--- src/rtl/cnmi_phase_sequencer.sv ---
// -----------------------------------------------------------------------------
// cnmi_phase_sequencer
//
// Produces the CNMI machine-cycle state that the CNMI phase decoder consumes.
// It synchronises the NMI pin and latches one pending request per falling
// edge. At the next instruction boundary it starts the CNMI cycle. It then
// steps the XPT phase counter 1..XPT_LAST and retires the cycle from the
// decoder's terminal strobes. It also saves and clears IFF1/IFF2 on NMI entry.
//
// Ports
//   CLK, notRESET     clock (rising edge), asynchronous active-low reset
//   notNMI_pin        asynchronous NMI request, falling-edge triggered
//   M1_END            instruction boundary; a pending NMI is taken here
//   STEP              phase advance enable (low = wait state)
//   PR_Reset_XPT      terminal strobe: return XPT to 0
//   P2_Reset_CNMI     terminal strobe: end the CNMI cycle
//   P2_Set_CM1        terminal strobe: request the next M1 fetch
//   M1_ACK            fetch unit accepted the M1 request (clears CM1)
//   EI, DI, RETN      interrupt-enable update strobes
//   XPT / notXPT      phase counter and its registered complement
//   notCNMI           low while the CNMI cycle is active
//   CM1               next cycle is M1
//   NMI_PENDING       request latched, not yet serviced
//   IFF1, IFF2        interrupt enable flip-flops
//   ERR               sticky protocol-violation flag
// -----------------------------------------------------------------------------
module cnmi_phase_sequencer #(
  parameter int unsigned XPT_LAST    = 10,
  parameter int unsigned SYNC_STAGES = 2
) (
  input  logic       CLK,
  input  logic       notRESET,
  input  logic       notNMI_pin,
  input  logic       M1_END,
  input  logic       STEP,
  input  logic       PR_Reset_XPT,
  input  logic       P2_Reset_CNMI,
  input  logic       P2_Set_CM1,
  input  logic       M1_ACK,
  input  logic       EI,
  input  logic       DI,
  input  logic       RETN,
  output logic [3:0] XPT,
  output logic [3:0] notXPT,
  output logic       notCNMI,
  output logic       CM1,
  output logic       NMI_PENDING,
  output logic       IFF1,
  output logic       IFF2,
  output logic       ERR
);

  localparam logic [3:0] XPT_END = 4'(XPT_LAST);

  typedef enum logic [1:0] {IDLE, PENDING, ACTIVE} phase_e;

  // Synchroniser, edge detector and warm-up qualifier.
  logic [SYNC_STAGES-1:0] sync_q;
  logic [SYNC_STAGES:0]   vld_q;
  logic                   pin_prev_q;
  logic                   nmi_fall;

  // Architectural state and its next values.
  logic [3:0] xpt_q, xpt_d, nxpt_q;
  logic       cnmi_n_q, cnmi_n_d;
  logic       cm1_q, cm1_d;
  logic       pend_q, pend_d;
  logic       iff1_q, iff1_d;
  logic       iff2_q, iff2_d;
  logic       err_q, err_d;

  phase_e phase;
  logic   entry, at_term, term_step, strobe_any;

  // ---------------------------------------------------------------------------
  // State register
  // ---------------------------------------------------------------------------
  // NOTE: sequential state uses non-blocking assignments so every register
  // samples pre-edge values, independent of statement order.
  always_ff @(posedge CLK or negedge notRESET) begin
    if (!notRESET) begin
      // NOTE: the sync chain resets to the idle (high) pin level. vld_q marks
      // which stages hold real pin samples, so a pin that is already low at
      // release never looks like a falling edge.
      sync_q     <= '1;
      vld_q      <= '0;
      pin_prev_q <= 1'b1;
      xpt_q      <= 4'h0;
      nxpt_q     <= 4'hF;
      cnmi_n_q   <= 1'b1;
      cm1_q      <= 1'b0;
      pend_q     <= 1'b0;
      iff1_q     <= 1'b0;
      iff2_q     <= 1'b0;
      err_q      <= 1'b0;
    end else begin
      sync_q     <= {sync_q[SYNC_STAGES-2:0], notNMI_pin};
      vld_q      <= {vld_q[SYNC_STAGES-1:0], 1'b1};
      pin_prev_q <= sync_q[SYNC_STAGES-1];
      xpt_q      <= xpt_d;
      nxpt_q     <= ~xpt_d;  // complement comes from the same next value, so it is never skewed
      cnmi_n_q   <= cnmi_n_d;
      cm1_q      <= cm1_d;
      pend_q     <= pend_d;
      iff1_q     <= iff1_d;
      iff2_q     <= iff2_d;
      err_q      <= err_d;
    end
  end

  // ---------------------------------------------------------------------------
  // Next-state logic
  // ---------------------------------------------------------------------------
  // Falling edge on the last stage. The edge is only valid once the previous
  // sample is a real pin sample, not a reset value.
  assign nmi_fall = vld_q[SYNC_STAGES] & pin_prev_q & ~sync_q[SYNC_STAGES-1];

  // NOTE: every always_comb output gets a default first, so no path can
  // leave one unassigned and infer a latch.
  always_comb begin
    phase = IDLE;
    if (!cnmi_n_q)   phase = ACTIVE;
    else if (pend_q) phase = PENDING;

    entry      = (phase == PENDING) && M1_END;
    at_term    = (phase == ACTIVE) && (xpt_q == XPT_END);
    term_step  = at_term && STEP;
    strobe_any = PR_Reset_XPT | P2_Reset_CNMI | P2_Set_CM1;

    xpt_d    = xpt_q;
    cnmi_n_d = cnmi_n_q;
    cm1_d    = cm1_q;
    pend_d   = pend_q;
    iff1_d   = iff1_q;
    iff2_d   = iff2_q;
    err_d    = err_q;

    if (entry) begin
      cnmi_n_d = 1'b0;
      xpt_d    = 4'd1;
      pend_d   = 1'b0;
    end else if (phase == ACTIVE && STEP) begin
      if (xpt_q < XPT_END)   xpt_d = xpt_q + 4'd1;
      else if (PR_Reset_XPT) xpt_d = 4'd0;
      else                   err_d = 1'b1;  // stepping past the last phase: hold
    end

    // A new edge always queues a request. Edges that arrive while a request
    // is already pending merge into it.
    if (nmi_fall) pend_d = 1'b1;

    if (term_step && P2_Reset_CNMI) cnmi_n_d = 1'b0 | 1'b1;

    // Set takes priority over the acknowledge.
    if (term_step && P2_Set_CM1) cm1_d = 1'b1;
    else if (M1_ACK)             cm1_d = 1'b0;

    // Terminal strobes outside the final ACTIVE phase are ignored and flagged.
    if (strobe_any && !at_term) err_d = 1'b1;

    if (entry) begin
      iff2_d = iff1_q;
      iff1_d = 1'b0;
    end else if (DI) begin
      iff1_d = 1'b0;
      iff2_d = 1'b0;
    end else if (EI) begin
      iff1_d = 1'b1;
      iff2_d = 1'b1;
    end else if (RETN) begin
      iff1_d = iff2_q;
    end
  end

  // ---------------------------------------------------------------------------
  // Outputs
  // ---------------------------------------------------------------------------
  always_comb begin
    XPT         = xpt_q;
    notXPT      = nxpt_q;
    notCNMI     = cnmi_n_q;
    CM1         = cm1_q;
    NMI_PENDING = pend_q;
    IFF1        = iff1_q;
    IFF2        = iff2_q;
    ERR         = err_q;
  end

endmodule

--- config.mk ---
export PLATFORM = ihp-sg13g2
export DESIGN_NAME = cnmi_phase_sequencer
export DESIGN_NICKNAME = d
export VERILOG_FILES = /design/src/rtl/cnmi_phase_sequencer.sv
export SDC_FILE = /design/constraint.sdc
export NUM_CORES = 1
export LEC_CHECK = 0
export BUFFER_PORTS_ARGS = -buffer_cell sg13g2_buf_2
export CORE_AREA = 18 18 81 84
export DETAILED_ROUTE_END_ITERATION = 8
export DIE_AREA = 0 0 99 102
export SYNTH_ARGS = -nofsm -noshare
export SYNTH_HDL_FRONTEND = slang
export SYNTH_SLANG_ARGS = --single-unit
--- constraint.sdc ---
create_clock -name CLK -period 1.01 [get_ports CLK]
set_input_delay 0.202 -clock CLK [delete_from_list [all_inputs] [get_ports CLK]]
set_output_delay 0.202 -clock CLK [all_outputs]
set_load 0.02 [all_outputs]
==> After elaboration in Yosys (flattened, before gate mapping) <==
Index checks and enable logic that the tools add are counted.
{ "totals": {"reg_bits": 20, "input_bits": 12, "out_inout_bits": 14, "elab_cells": 63} }
{ "op_classes": {"add_sub_neg": 1, "n_lt_le_gt_ge": 1, "eq_ne": 6, "mux": 23, "bitwise": 6, "reduce_logical": 15} }
{ "ops": {"columns": ["operator", "count"], "rows": [
  ["$mux W1", 18],
  ["$mux W4", 4],
  ["$reduce_bool A2 Y1", 4],
  ["$logic_and A1 B1 Y1", 7],
  ["$ne A2 B1 Y1 const B", 3],
  ["$add A4 B1 Y4 const B", 1],
  ["$eq A4 B4 Y1 const B", 1],
  ["$lt A4 B4 Y1 const B", 1],
  ["$not A4 Y4", 1],
  ["$reduce_and A4 Y1", 1],
  ["$reduce_bool A4 Y1", 1],
  ["$reduce_bool A3 Y1", 1],
  ["$and A1 B1 Y1", 2],
  ["$eq A2 B1 Y1 const B", 1],
  ["$eq A2 B2 Y1 const B", 1],
  ["$mux W2", 1],
  ["$or A1 B1 Y1", 2],
  ["$logic_not A1 Y1", 1],
  ["$not A1 Y1", 1]
]} }

==> Depth between registers and ports, before layout <==
Gate-level depths: netlist of run 1.
{ "depth": {"depth_word": 8, "mapped_depth": 4, "mapped_depth_nobuf": 4} }

==> Least setup slack after synthesis of run 1 <==
Ideal clock, no wire load.
{ "synth_path": {"path_type": "register -> register", "start": "register xpt_q[1] (netlist: XPT[1])", "end": "register cm1_q (netlist: CM1)", "setup_ps": 116, "t_arrival_ps": 699, "t_required_ps": 894, "setup_slack_ps": 194, "stages_incl_launch_ff": 5, "n_path_buf": 0, "synth_period_minus_slack_ps": 816, "path_cell_list": "dfrbpq_1 > inv_2 > nor4_2 > and2_1 > a21o_1"} }
{ "synth_between": {"elab_chain_len": 5, "elab_cells_between_ends": 6, "cone_classes": "eq/ne (1); mux (1); reduce/logical (4)"} }
{ "synth_lines": {"columns": ["element", "line", "rtl"], "rows": [
  ["from (decl)", "64", "logic [3:0] xpt_q, xpt_d, nxpt_q;"],
  ["from (signal assigned)", "100", "xpt_q <= xpt_d;"],
  ["$eq A4 B4 Y1 *", "126", "at_term = (phase == ACTIVE) && (xpt_q == XPT_END);"],
  ["$logic_and A1 B1 Y1 *", "126", null],
  ["$logic_and A1 B1 Y1 *", "127", "term_step = at_term && STEP;"],
  ["$logic_and A1 B1 Y1 *", "155", "if (term_step && P2_Set_CM1) cm1_d = 1'b1;"],
  ["$mux W1 or $reduce_bool A2 Y1 (tied branches)", null, null],
  ["to (signal assigned)", "103", "cm1_q <= cm1_d;"],
  ["to (decl)", "66", "logic cm1_q, cm1_d;"]
]} }
Every way passes the cells marked *; elsewhere a longest branch is shown, timed or not.
A chain may end at the register's enable or synchronous reset.

==> Worst setup path in the final report of run 1 <==
{ "layout_path": {"start": "register cnmi_n_q (netlist: notCNMI)", "end": "register nxpt_q[3] (netlist: notXPT[3])"} }
{ "layout_between": {"elab_chain_len": 6, "elab_cells_between_ends": 8, "cone_classes": "eq/ne (2); mux (3); bitwise (1); reduce/logical (2)"} }
{ "layout_lines": {"columns": ["element", "line", "rtl"], "rows": [
  ["from (decl)", "65", "logic cnmi_n_q, cnmi_n_d;"],
  ["from (signal assigned)", "102", "cnmi_n_q <= cnmi_n_d;"],
  ["$mux W2 *", "122", "if (!cnmi_n_q) phase = ACTIVE;"],
  ["$eq A2 B2 Y1", "142", "end else if (phase == ACTIVE && STEP) begin"],
  ["$logic_and A1 B1 Y1", "142", null],
  ["$mux W4", "142", null],
  ["$mux W4 *", "138", "if (entry) begin"],
  ["$not A4 Y4 *", "101", "nxpt_q <= ~xpt_d;"],
  ["to (signal assigned)", "101", null],
  ["to (decl)", "64", null]
]} }
Marks and branches as above.

==> summary.md, run 1 <==
| Metric | Value |
|---|---|
| DR vias | `670` |
| Final Hold Fails | `0` |
| Well Taps | `0` |
| Setup crit start kind | `flop` |
| Placed cells | `104` |
| Metal3 WL | `1200 um` |
| Synthesized area | `0.00150 mm^2` |
| Sw Share | `26.3%` |
| Max-fanout violation count | `0` |
| Vias in the first global route | `692` |
| Total power per unit cell area | `1220 mW/mm^2` |
| ANT cells | `0` |
| Layout area overhead | `20.5%` |
| Pre-CTS setup slack | `0.121 ns` |
| Clock latency at the later pin of the worst-skew pair | `0.19 ns` |
| Core outline area | `0.00401 mm^2` |
| Hold buffers post-CTS | `0` |
| Die ar. | `0.0101 mm^2` |
| Final #Nets | `124` |
| Post-synth top area cell | `dfrbpq_1` |
| Crit share post-route | `93.6%` |
| Primary FF master, synth | `dfrbpq_1` |
| DRT Metal2 WL | `1410 um` |
| Post-place instance area | `0.00175 mm^2` |
| Pint | `1.62 mW` |
| Fin Setup TNS | `0 ns` |
| Worst path required time | `1.05 ns` |
| Syn Nets | `88` |
| Detailed-route DRC error count | `0` |
| Syn_area_per_cell | `19.7 um^2` |
| Top Layer Used | `Metal4` |
| Initial DRC Count | `60` |
| Die height | `102 um` |
| Worst-path clk slew | `0.05 ns` |
| Drt wl/cell | `25.4 um` |
| Global route overflow | `0` |
| Maxcap violations | `0` |
| IO Port Bufs | `25` |
| Worst Path Arrival | `0.98 ns` |
| Skew final | `0.0115 ns` |
| Yosys warns | `1` |
| Io pins | `26` |
| Via/cell ratio | `6.09` |
| Setup bufs post-CTS | `0` |
| Sequential area share after synthesis | `65.4%` |
| NetSw | `579 uW` |
| Fin area | `0.00181 mm^2` |
| Critical path class | `flop to flop` |
| Clk buf depth | `2` |
| Finished Layout Cells | `110` |
| Final WL | `2800 um` |
| Comb power frac | `24.0%` |
| CTS tree | `built` |
| Worst Tran Pin Value | `0.187 ns` |
| Final Wtd Congestion | `0.497` |
| Post-CTS Resized | `0` |
| R2r worst-path depth | `3` |
| Power Total | `2.20 mW` |
| Crit end category | `flop` |
| Row Count | `17` |
| Clk sinks | `20` |
| Fin worst setup slack | `0.0643 ns` |
| Fraction of layout cells with a size suffix above 1 | `33.6%` |
| Status | `complete, no violations` |
| CTS root buffer | `buf_2` |
| Initial Util | `37.4%` |
| Slew HR | `92.6%` |
| Top cells by count, synth | `dfrbpq_1, inv_1, o21ai_1` |
| Initial antenna violation count | `0` |
| Most common cell in the netlist | `dfrbpq_1` |
| WHS Path Cells | `2` |
| GRT Overall Usage | `4.20%` |
| Top cell type's share of synthesized area | `65.4%` |
| Critical path fanouts, max | `7` |
| Clk network pwr share | `11.3%` |
| Register bit count reported by yosys | `20` |
| Fmax | `1.06 GHz` |
| Synth area leaders | `dfrbpq_1, o21ai_1, inv_1` |
| Clock buffer count from CTS | `5` |
| Largest net degree at the start of global routing | `9` |
| Detailed Place HPWL | `2140 um` |
| Synth cell types | `22` |
| DR pass1 iterations | `4` |
| H-tree depth | `2` |
| Final setup viols | `0` |
| Detail Route Antenna Nets | `0` |
| Hold Path Class | `input pin to flop` |
| Final min period | `0.946 ns` |
| Fin. max-slew vios | `0` |
| Sequential Power Share | `64.7%` |
| First-pass GRT wire length | `4350 um` |
| Synth Instances | `76` |
| Routed wl Metal4 | `181 um` |
| Maximum VDD drop | `3.76 mV` |
| P_leak | `145 nW` |
| Die width | `99 um` |
## layout make-up
| class | count | area (um^2) |
|---|---|---|
| fillers | 251 | 2200 |
| flip-flops and latches | 20 | 980 |
| multi-input cells | 44 | 450 |
| repair buffers | 29 | 261 |
| inverters | 11 | 61.7 |
| clock buffers | 5 | 45.4 |
| tie cells | 1 | 7.26 |
## cells in the final DEF (no fill, tap or decap), drive strengths merged
cell / instances
a21o: 2
a21oi: 5
a221oi: 3
a22oi: 2
and2: 2
buf: 34
dfrbpq: 20
inv: 11
mux2: 1
nand2: 3
nand2b: 2
nand3: 2
nand3b: 1
nand4: 3
nor2: 4
nor2b: 2
nor3: 3
nor4: 1
o21ai: 8
tiehi: 1
## per-stage QoR
stage | utilization (%) | hold WS, ns
3_5_place_dp | 43.7 | 0.186
3_3_place_gp | 43.7 | 0.184
6_report | 45.0 | 0.120
5_1_grt | 45.0 | 0.0914
4_1_cts | 44.8 | 0.117
2_1_floorplan | - | 0.184
## final timing paths
path / start / slack (ns) / to
max: notCNMI / 0.06 / notXPT[3]
min: notNMI_pin / 0.12 / sync_q[0]
max reg2reg: notCNMI / 0.06 / notXPT[3]
min reg2reg: sync_q[0] / 0.20 / sync_q[1]
max in group asynchronous: notRESET / 0.57 / notXPT[3]
min in group asynchronous: notRESET / 0.24 / sync_q[0]
## state kept, by name (all words and copies together), names as in the netlist
signal and cells:
CM1 1, ERR 1, IFF1 1, IFF2 1, NMI_PENDING 1, XPT 4
notCNMI 1, notXPT 4, pin_prev_q 1, sync_q 2, vld_q 3
## layer usage
layer   global-route usage, %  up-vias
Metal1                      -      350
Metal2                   11.1      291
Metal3                   6.21       29
Metal4                      0        0
Metal5                      0        -
## kinds of logic after synthesis
kind of cell / count (synthesis) / share of synthesized area [%]
simple gates: 23 / 14.9
compound gates: 20 / 13.9
flops: 20 / 65.4
buf+inv: 11 / 4.12
mux: 1 / 1.21
other cells: 1 / 0.484
## worst max-delay path, cell delays in order (launching register included)
cell and delay [ns]:
dfrbpq_1 0.26, and2_2 0.16, nand4_1 0.17, a221oi_1 0.20
## power by group through the flow
| stage | logic, mW | registers (mW) | clock network, mW |
|---|---|---|---|
| floorplan | 0.257 | 1.47 | 0 |
| global placement | 0.515 | 1.44 | 0 |
| detailed placement | 0.520 | 1.44 | 0 |
| CTS | 0.522 | 1.43 | 0.257 |
| global route | 0.582 | 1.44 | 0.297 |
| finish | 0.527 | 1.42 | 0.249 |
Power figures use the tool's default switching activity.
==> inputs of run 2 (changes only) <==
Settings changed: RECOVER_POWER set to 50.
==> summary.md, run 2 (synthesis results as in run 1) <==
| Metric | Value |
|---|---|
| WHS Path Cells | `2 (unchanged)` |
| Worst Tran Pin Value | `0.210 ns (was 0.187 ns)` |
| Most frequent cells in the layout | `buf_2, dfrbpq_1, inv_1 (unchanged)` |
| Hold buffers post-CTS | `0 (unchanged)` |
| Crit share post-route | `92.5% (was 93.6%)` |
| Worst Hold Endpoint | `sync_q[0] (unchanged)` |
| CTS tree | `built (unchanged)` |
| Skew final | `0.0121 ns (was 0.0115 ns)` |
| Slowest stage delay, CP | `0.26 ns (about the same)` |
| Fmax | `1.07 GHz (was 1.06 GHz)` |
| Maximum VDD drop | `4.96 mV (was 3.76 mV)` |
| Crit end category | `flop (unchanged)` |
| Die width | `99 um (unchanged)` |
| CTS root buffer | `buf_2 (unchanged)` |
| Die ar. | `0.0101 mm^2 (unchanged)` |
| Commonest non-fill, non-tap cell in the layout | `buf_2 (unchanged)` |
| Initial Util | `37.4% (unchanged)` |
| Final Wtd Congestion | `0.497 (unchanged)` |
| Detailed Place HPWL | `2140 um (unchanged)` |
| DR pass1 iterations | `4 (unchanged)` |
| Well Taps | `0 (unchanged)` |
| Worst-path clk slew | `0.05 ns (about the same)` |
| Clk buf depth | `2 (unchanged)` |
| IO Port Bufs | `25 (unchanged)` |
| Die height | `102 um (unchanged)` |
| Global route overflow | `0 (unchanged)` |
| Final Hold Fails | `0 (unchanged)` |
| Fin. max-slew vios | `0 (unchanged)` |
| Final WL | `2790 um (was 2800 um)` |
| Fin Hold WS | `0.121 ns (was 0.120 ns)` |
| H-tree depth | `2 (unchanged)` |
| Largest net degree at the start of global routing | `9 (unchanged)` |
| Row Count | `17 (unchanged)` |
| Maxcap violations | `0 (unchanged)` |
| Core outline area | `0.00401 mm^2 (unchanged)` |
| R2R Setup Slk | `0.08 ns (was 0.06 ns)` |
| ANT cells | `0 (unchanged)` |
| Post-CTS Resized | `0 (unchanged)` |
| Layout area overhead | `19.9% (was 20.5%)` |
| Fraction of layout cells with a size suffix above 1 | `30.0% (was 33.6%)` |
| Io pins | `26 (unchanged)` |
| Worst Path Arrival | `0.97 ns (was 0.98 ns)` |
| Via/cell ratio | `6.15 (was 6.09)` |
| Max-fanout violation count | `0 (unchanged)` |
| P_leak | `144 nW (was 145 nW)` |
| Pre-CTS setup slack | `0.121 ns (unchanged)` |
| Final #Nets | `124 (unchanged)` |
| Total power per unit cell area | `1220 mW/mm^2 (about the same)` |
| Drt wl/cell | `25.4 um (about the same)` |
| Cell breakdown of the critical path | `and2_2, nand4_1, a221oi_1 (unchanged)` |
| Critical path class | `flop to flop (unchanged)` |
| First-pass GRT wire length | `4350 um (unchanged)` |
| Status | `complete, no violations (unchanged)` |
| Hold Path Class | `input pin to flop (unchanged)` |
| Detail Route Antenna Nets | `0 (unchanged)` |
| GRT Overall Usage | `4.20% (unchanged)` |
| DR vias | `676 (was 670)` |
| HP Start | `notNMI_pin (unchanged)` |
| Clk sinks | `20 (unchanged)` |
| Slew HR | `91.6% (was 92.6%)` |
| Worst path slowest cell | `dfrbpq_1 (unchanged)` |
| Fin worst setup slack | `0.0756 ns (was 0.0643 ns)` |
| Initial DRC Count | `58 (was 60)` |
| Vias in the first global route | `692 (unchanged)` |
| Clock buffer count from CTS | `5 (unchanged)` |
| Final setup viols | `0 (unchanged)` |
| Final min period | `0.934 ns (was 0.946 ns)` |
| R2r worst-path depth | `3 (unchanged)` |
| Worst R2R Start | `notCNMI (unchanged)` |
| Detailed-route DRC error count | `0 (unchanged)` |
| Critical R2R Capture | `notXPT[3] (unchanged)` |
| # fillers | `255 (was 251)` |
| Critical path fanouts, max | `7 (unchanged)` |
| Worst path required time | `1.05 ns (about the same)` |
| Setup crit start kind | `flop (unchanged)` |
| Initial antenna violation count | `0 (unchanged)` |
| Clock latency at the later pin of the worst-skew pair | `0.19 ns (about the same)` |
run 2: where the power goes:
part	total (mW)	switching [mW]	internal, mW
logic	0.525	0.308	0.217
clock network	0.249	0.151	0.0982
registers	1.42	0.120	1.30
total	2.20	0.579	1.62
run 2: repair_timing:
item,4_1_cts,5_1_grt
endpoints found under the hold margin,0,0
setup buffers,0,1
setup endpoints to repair,0,1
run 2: per-stage QoR:
step | setup TNS (ns) | cells | power [mW] | area [um^2] | utilization [%]
CTS | 0 | 109 | 2.20 | 1800 | 44.8
finish | 0 | 110 | 2.20 | 1800 | 44.8
global placement | 0 | 104 | 1.95 | 1750 | 43.7
detailed placement | 0 | 104 | 1.96 | 1750 | 43.7
global route | -0.00634 | 110 | 2.32 | 1800 | 44.8
floorplan | 0 | 76 | 1.72 | 1500 | -
run 2: how the worst max path moves through the flow:
stage / from / to / slack (ns) / cells past startpoint
finish: notCNMI / notXPT[3] / 0.08 / 3
global route: notCNMI / notXPT[3] / -0.006 / 3
CTS: XPT[2] / XPT[1] / 0.11 / 3
floorplan: XPT[1] / CM1 / 0.19 / 4
global placement: STEP / XPT[3] / 0.13 / 4
detailed placement: notCNMI / XPT[3] / 0.12 / 3
run 2: critical path, delay by kind of cell, from the launching register on:
kind             cells  cell delay (ns)
AND/OR/NAND/NOR      2             0.33
flip-flops           1             0.26
AO/OA/AOI/OAI        1             0.20
run 2: area by class of cell:
class | instances | area [um^2] | area share, %
flip-flops and latches | 20 | 980 | 54.5
inverters | 11 | 61.7 | 3.43
repair buffers | 29 | 256 | 14.2
clock buffers | 5 | 45.4 | 2.53
multi-input cells | 44 | 446 | 24.8
tie cells | 1 | 7.26 | 0.404
run 2: per-layer routing:
layer   vias up  global-route usage [%]  routed length [um]
Metal5        -                       0                   0
Metal4        0                       0                 172
Metal3       31                    6.21                1210
Metal2      293                    11.1                1400
Metal1      352                       -                   -
==> inputs of run 3 (changes only) <==
Settings changed: CTS_BUF_LIST set to sg13g2_buf_4.
==> summary.md, run 3 (synthesis results as in run 1) <==
| Metric | Value |
|---|---|
| Initial antenna violation count | `0 (unchanged)` |
| Largest net degree at the start of global routing | `9 (unchanged)` |
| Skew final | `0.00940 ns (was 0.0121 ns)` |
| Hold buffers post-CTS | `0 (unchanged)` |
| Core outline area | `0.00401 mm^2 (unchanged)` |
| Global route overflow | `0 (unchanged)` |
| WHS Path Cells | `2 (unchanged)` |
| Clock buffer count from CTS | `5 (unchanged)` |
| Io pins | `26 (unchanged)` |
| Critical path fanouts, max | `7 (unchanged)` |
| Post-CTS Resized | `0 (unchanged)` |
| RSZ-0062 raised after global routing | `false` |
| Worst R2R Start | `XPT[2] (was notCNMI)` |
| Maximum VDD drop | `4.11 mV (was 4.96 mV)` |
| Routed wl Metal4 | `51 um (was 172 um)` |
| Most frequent cells in the layout | `buf_2, dfrbpq_1, inv_1 (unchanged)` |
| Power Total | `2.28 mW (was 2.20 mW)` |
| Final min period | `0.889 ns (was 0.934 ns)` |
| Crit end category | `flop (unchanged)` |
| CTS root buffer | `buf_4 (was buf_2)` |
| Clk sinks | `20 (unchanged)` |
| Cell breakdown of the critical path | `o21ai_1, nand4_1, a21oi_1 (was and2_2, nand4_1, a221oi_1)` |
| Fmax | `1.12 GHz (was 1.07 GHz)` |
| GRT Overall Usage | `4.09% (was 4.20%)` |
| Detailed-route DRC error count | `0 (unchanged)` |
| Die width | `99 um (unchanged)` |
| Die ar. | `0.0101 mm^2 (unchanged)` |
| Final setup viols | `0 (unchanged)` |
| Worst path required time | `1.06 ns (was 1.05 ns)` |
| Worst-path clk slew | `0.05 ns (about the same)` |
| DRT Metal2 WL | `1430 um (was 1400 um)` |
| P_leak | `144 nW (about the same)` |
| Clk buf depth | `2 (unchanged)` |
| Fin. max-slew vios | `0 (unchanged)` |
| R2R Setup Slk | `0.12 ns (was 0.08 ns)` |
| Detailed Place HPWL | `2140 um (unchanged)` |
| Via/cell ratio | `5.88 (was 6.15)` |
| H-tree depth | `2 (unchanged)` |
| Worst Hold Endpoint | `sync_q[0] (unchanged)` |
| Critical path class | `flop to flop (unchanged)` |
| Post-place instance area | `0.00175 mm^2 (unchanged)` |
| Hold Path Class | `input pin to flop (unchanged)` |
| Max-fanout violation count | `0 (unchanged)` |
| Total power per unit cell area | `1260 mW/mm^2 (was 1220 mW/mm^2)` |
| Status | `complete, no violations (unchanged)` |
| Fin area | `0.00181 mm^2 (was 0.00180 mm^2)` |
| First-pass GRT wire length | `4310 um (was 4350 um)` |
| Final WL | `2690 um (was 2790 um)` |
| DR vias | `641 (was 676)` |
| Final Wtd Congestion | `0.497 (unchanged)` |
| Worst Path Arrival | `0.94 ns (was 0.97 ns)` |
| Final Hold Fails | `0 (unchanged)` |
| Detail Route Antenna Nets | `0 (unchanged)` |
| Setup crit start kind | `flop (unchanged)` |
| Worst path slowest cell | `dfrbpq_1 (unchanged)` |
| Fin Setup TNS | `0 ns (unchanged)` |
| Slew HR | `91.6% (about the same)` |
| ANT cells | `0 (unchanged)` |
| Initial Util | `37.4% (unchanged)` |
| CTS tree | `built (unchanged)` |
| Layout area overhead | `21.1% (was 19.9%)` |
| Maxcap violations | `0 (unchanged)` |
| Initial DRC Count | `52 (was 58)` |
| Clock latency at the later pin of the worst-skew pair | `0.19 ns (about the same)` |
| Metal3 WL | `1200 um (was 1210 um)` |
| Setup bufs post-CTS | `0 (unchanged)` |
| Vias in the first global route | `686 (was 692)` |
| Worst Tran Pin Value | `0.210 ns (about the same)` |
| IO Port Bufs | `25 (unchanged)` |
| HP Start | `notNMI_pin (unchanged)` |
| # fillers | `250 (was 255)` |
| Critical R2R Capture | `XPT[1] (was notXPT[3])` |
| Row Count | `17 (unchanged)` |
| Final #Nets | `123 (was 124)` |
| Die height | `102 um (unchanged)` |
| Well Taps | `0 (unchanged)` |
| Fraction of layout cells with a size suffix above 1 | `29.4% (was 30.0%)` |
| DR pass1 iterations | `4 (unchanged)` |
| Commonest non-fill, non-tap cell in the layout | `buf_2 (unchanged)` |
| Drt wl/cell | `24.7 um (was 25.4 um)` |
| R2r worst-path depth | `3 (unchanged)` |
| Crit share post-route | `88.1% (was 92.5%)` |
| Slowest stage delay, CP | `0.24 ns (was 0.26 ns)` |
## run 3: cell types whose count changed in the layout (fill, tap and decap cells not counted), sizes merged
cell  before  now
buf       34   33
## run 3: area by class of cell
cell class                 count  area (um^2)  share of cell area [%]
sequential                    20          980                    54.0
inverter                      11         61.7                    3.40
tie                            1         7.26                   0.400
timing repair buffer          28          247                    13.6
clock buffer                   5         72.6                    4.00
multi-input combinational     44          446                    24.6
## run 3: critical path, delay by kind of cell (launching register included)
kind	cells	cell delay, ns
AOI/OAI and AO/OA	2	0.31
DFF	1	0.24
and+or+nand+nor	1	0.20
## run 3: worst max-delay path by stage
stage                 to     from
6_report          XPT[1]   XPT[2]
5_1_grt        notXPT[1]   XPT[2]
4_1_cts           XPT[1]   XPT[2]
3_5_place_dp      XPT[3]  notCNMI
3_3_place_gp      XPT[3]     STEP
2_1_floorplan        CM1   XPT[1]
## run 3: per-layer routing
metal   part of all wire (%)  vias to the layer above  track usage, %
Metal2                    53                      278            10.4
Metal5                     0                        -               0
Metal4                   1.9                        0               0
Metal1                     -                      348               -
Metal3                    45                       15            6.35
## run 3: metrics by stage
step                      util (%)  setup WS [ns]  hold slack (ns)  std cells
final                         45.2          0.121            0.127        109
after floorplan                  -          0.194            0.184         76
after global routing          45.2        0.00999            0.115        109
after CTS                     45.5          0.121            0.122        109
after global placement        43.7          0.135            0.184        104
after detailed placement      43.7          0.121            0.186        104
## run 3: power by group
part | internal, mW | switching (mW) | total [mW]
sequential | 1.31 | 0.122 | 1.43
clock | 0.182 | 0.159 | 0.341
combinational | 0.209 | 0.300 | 0.510
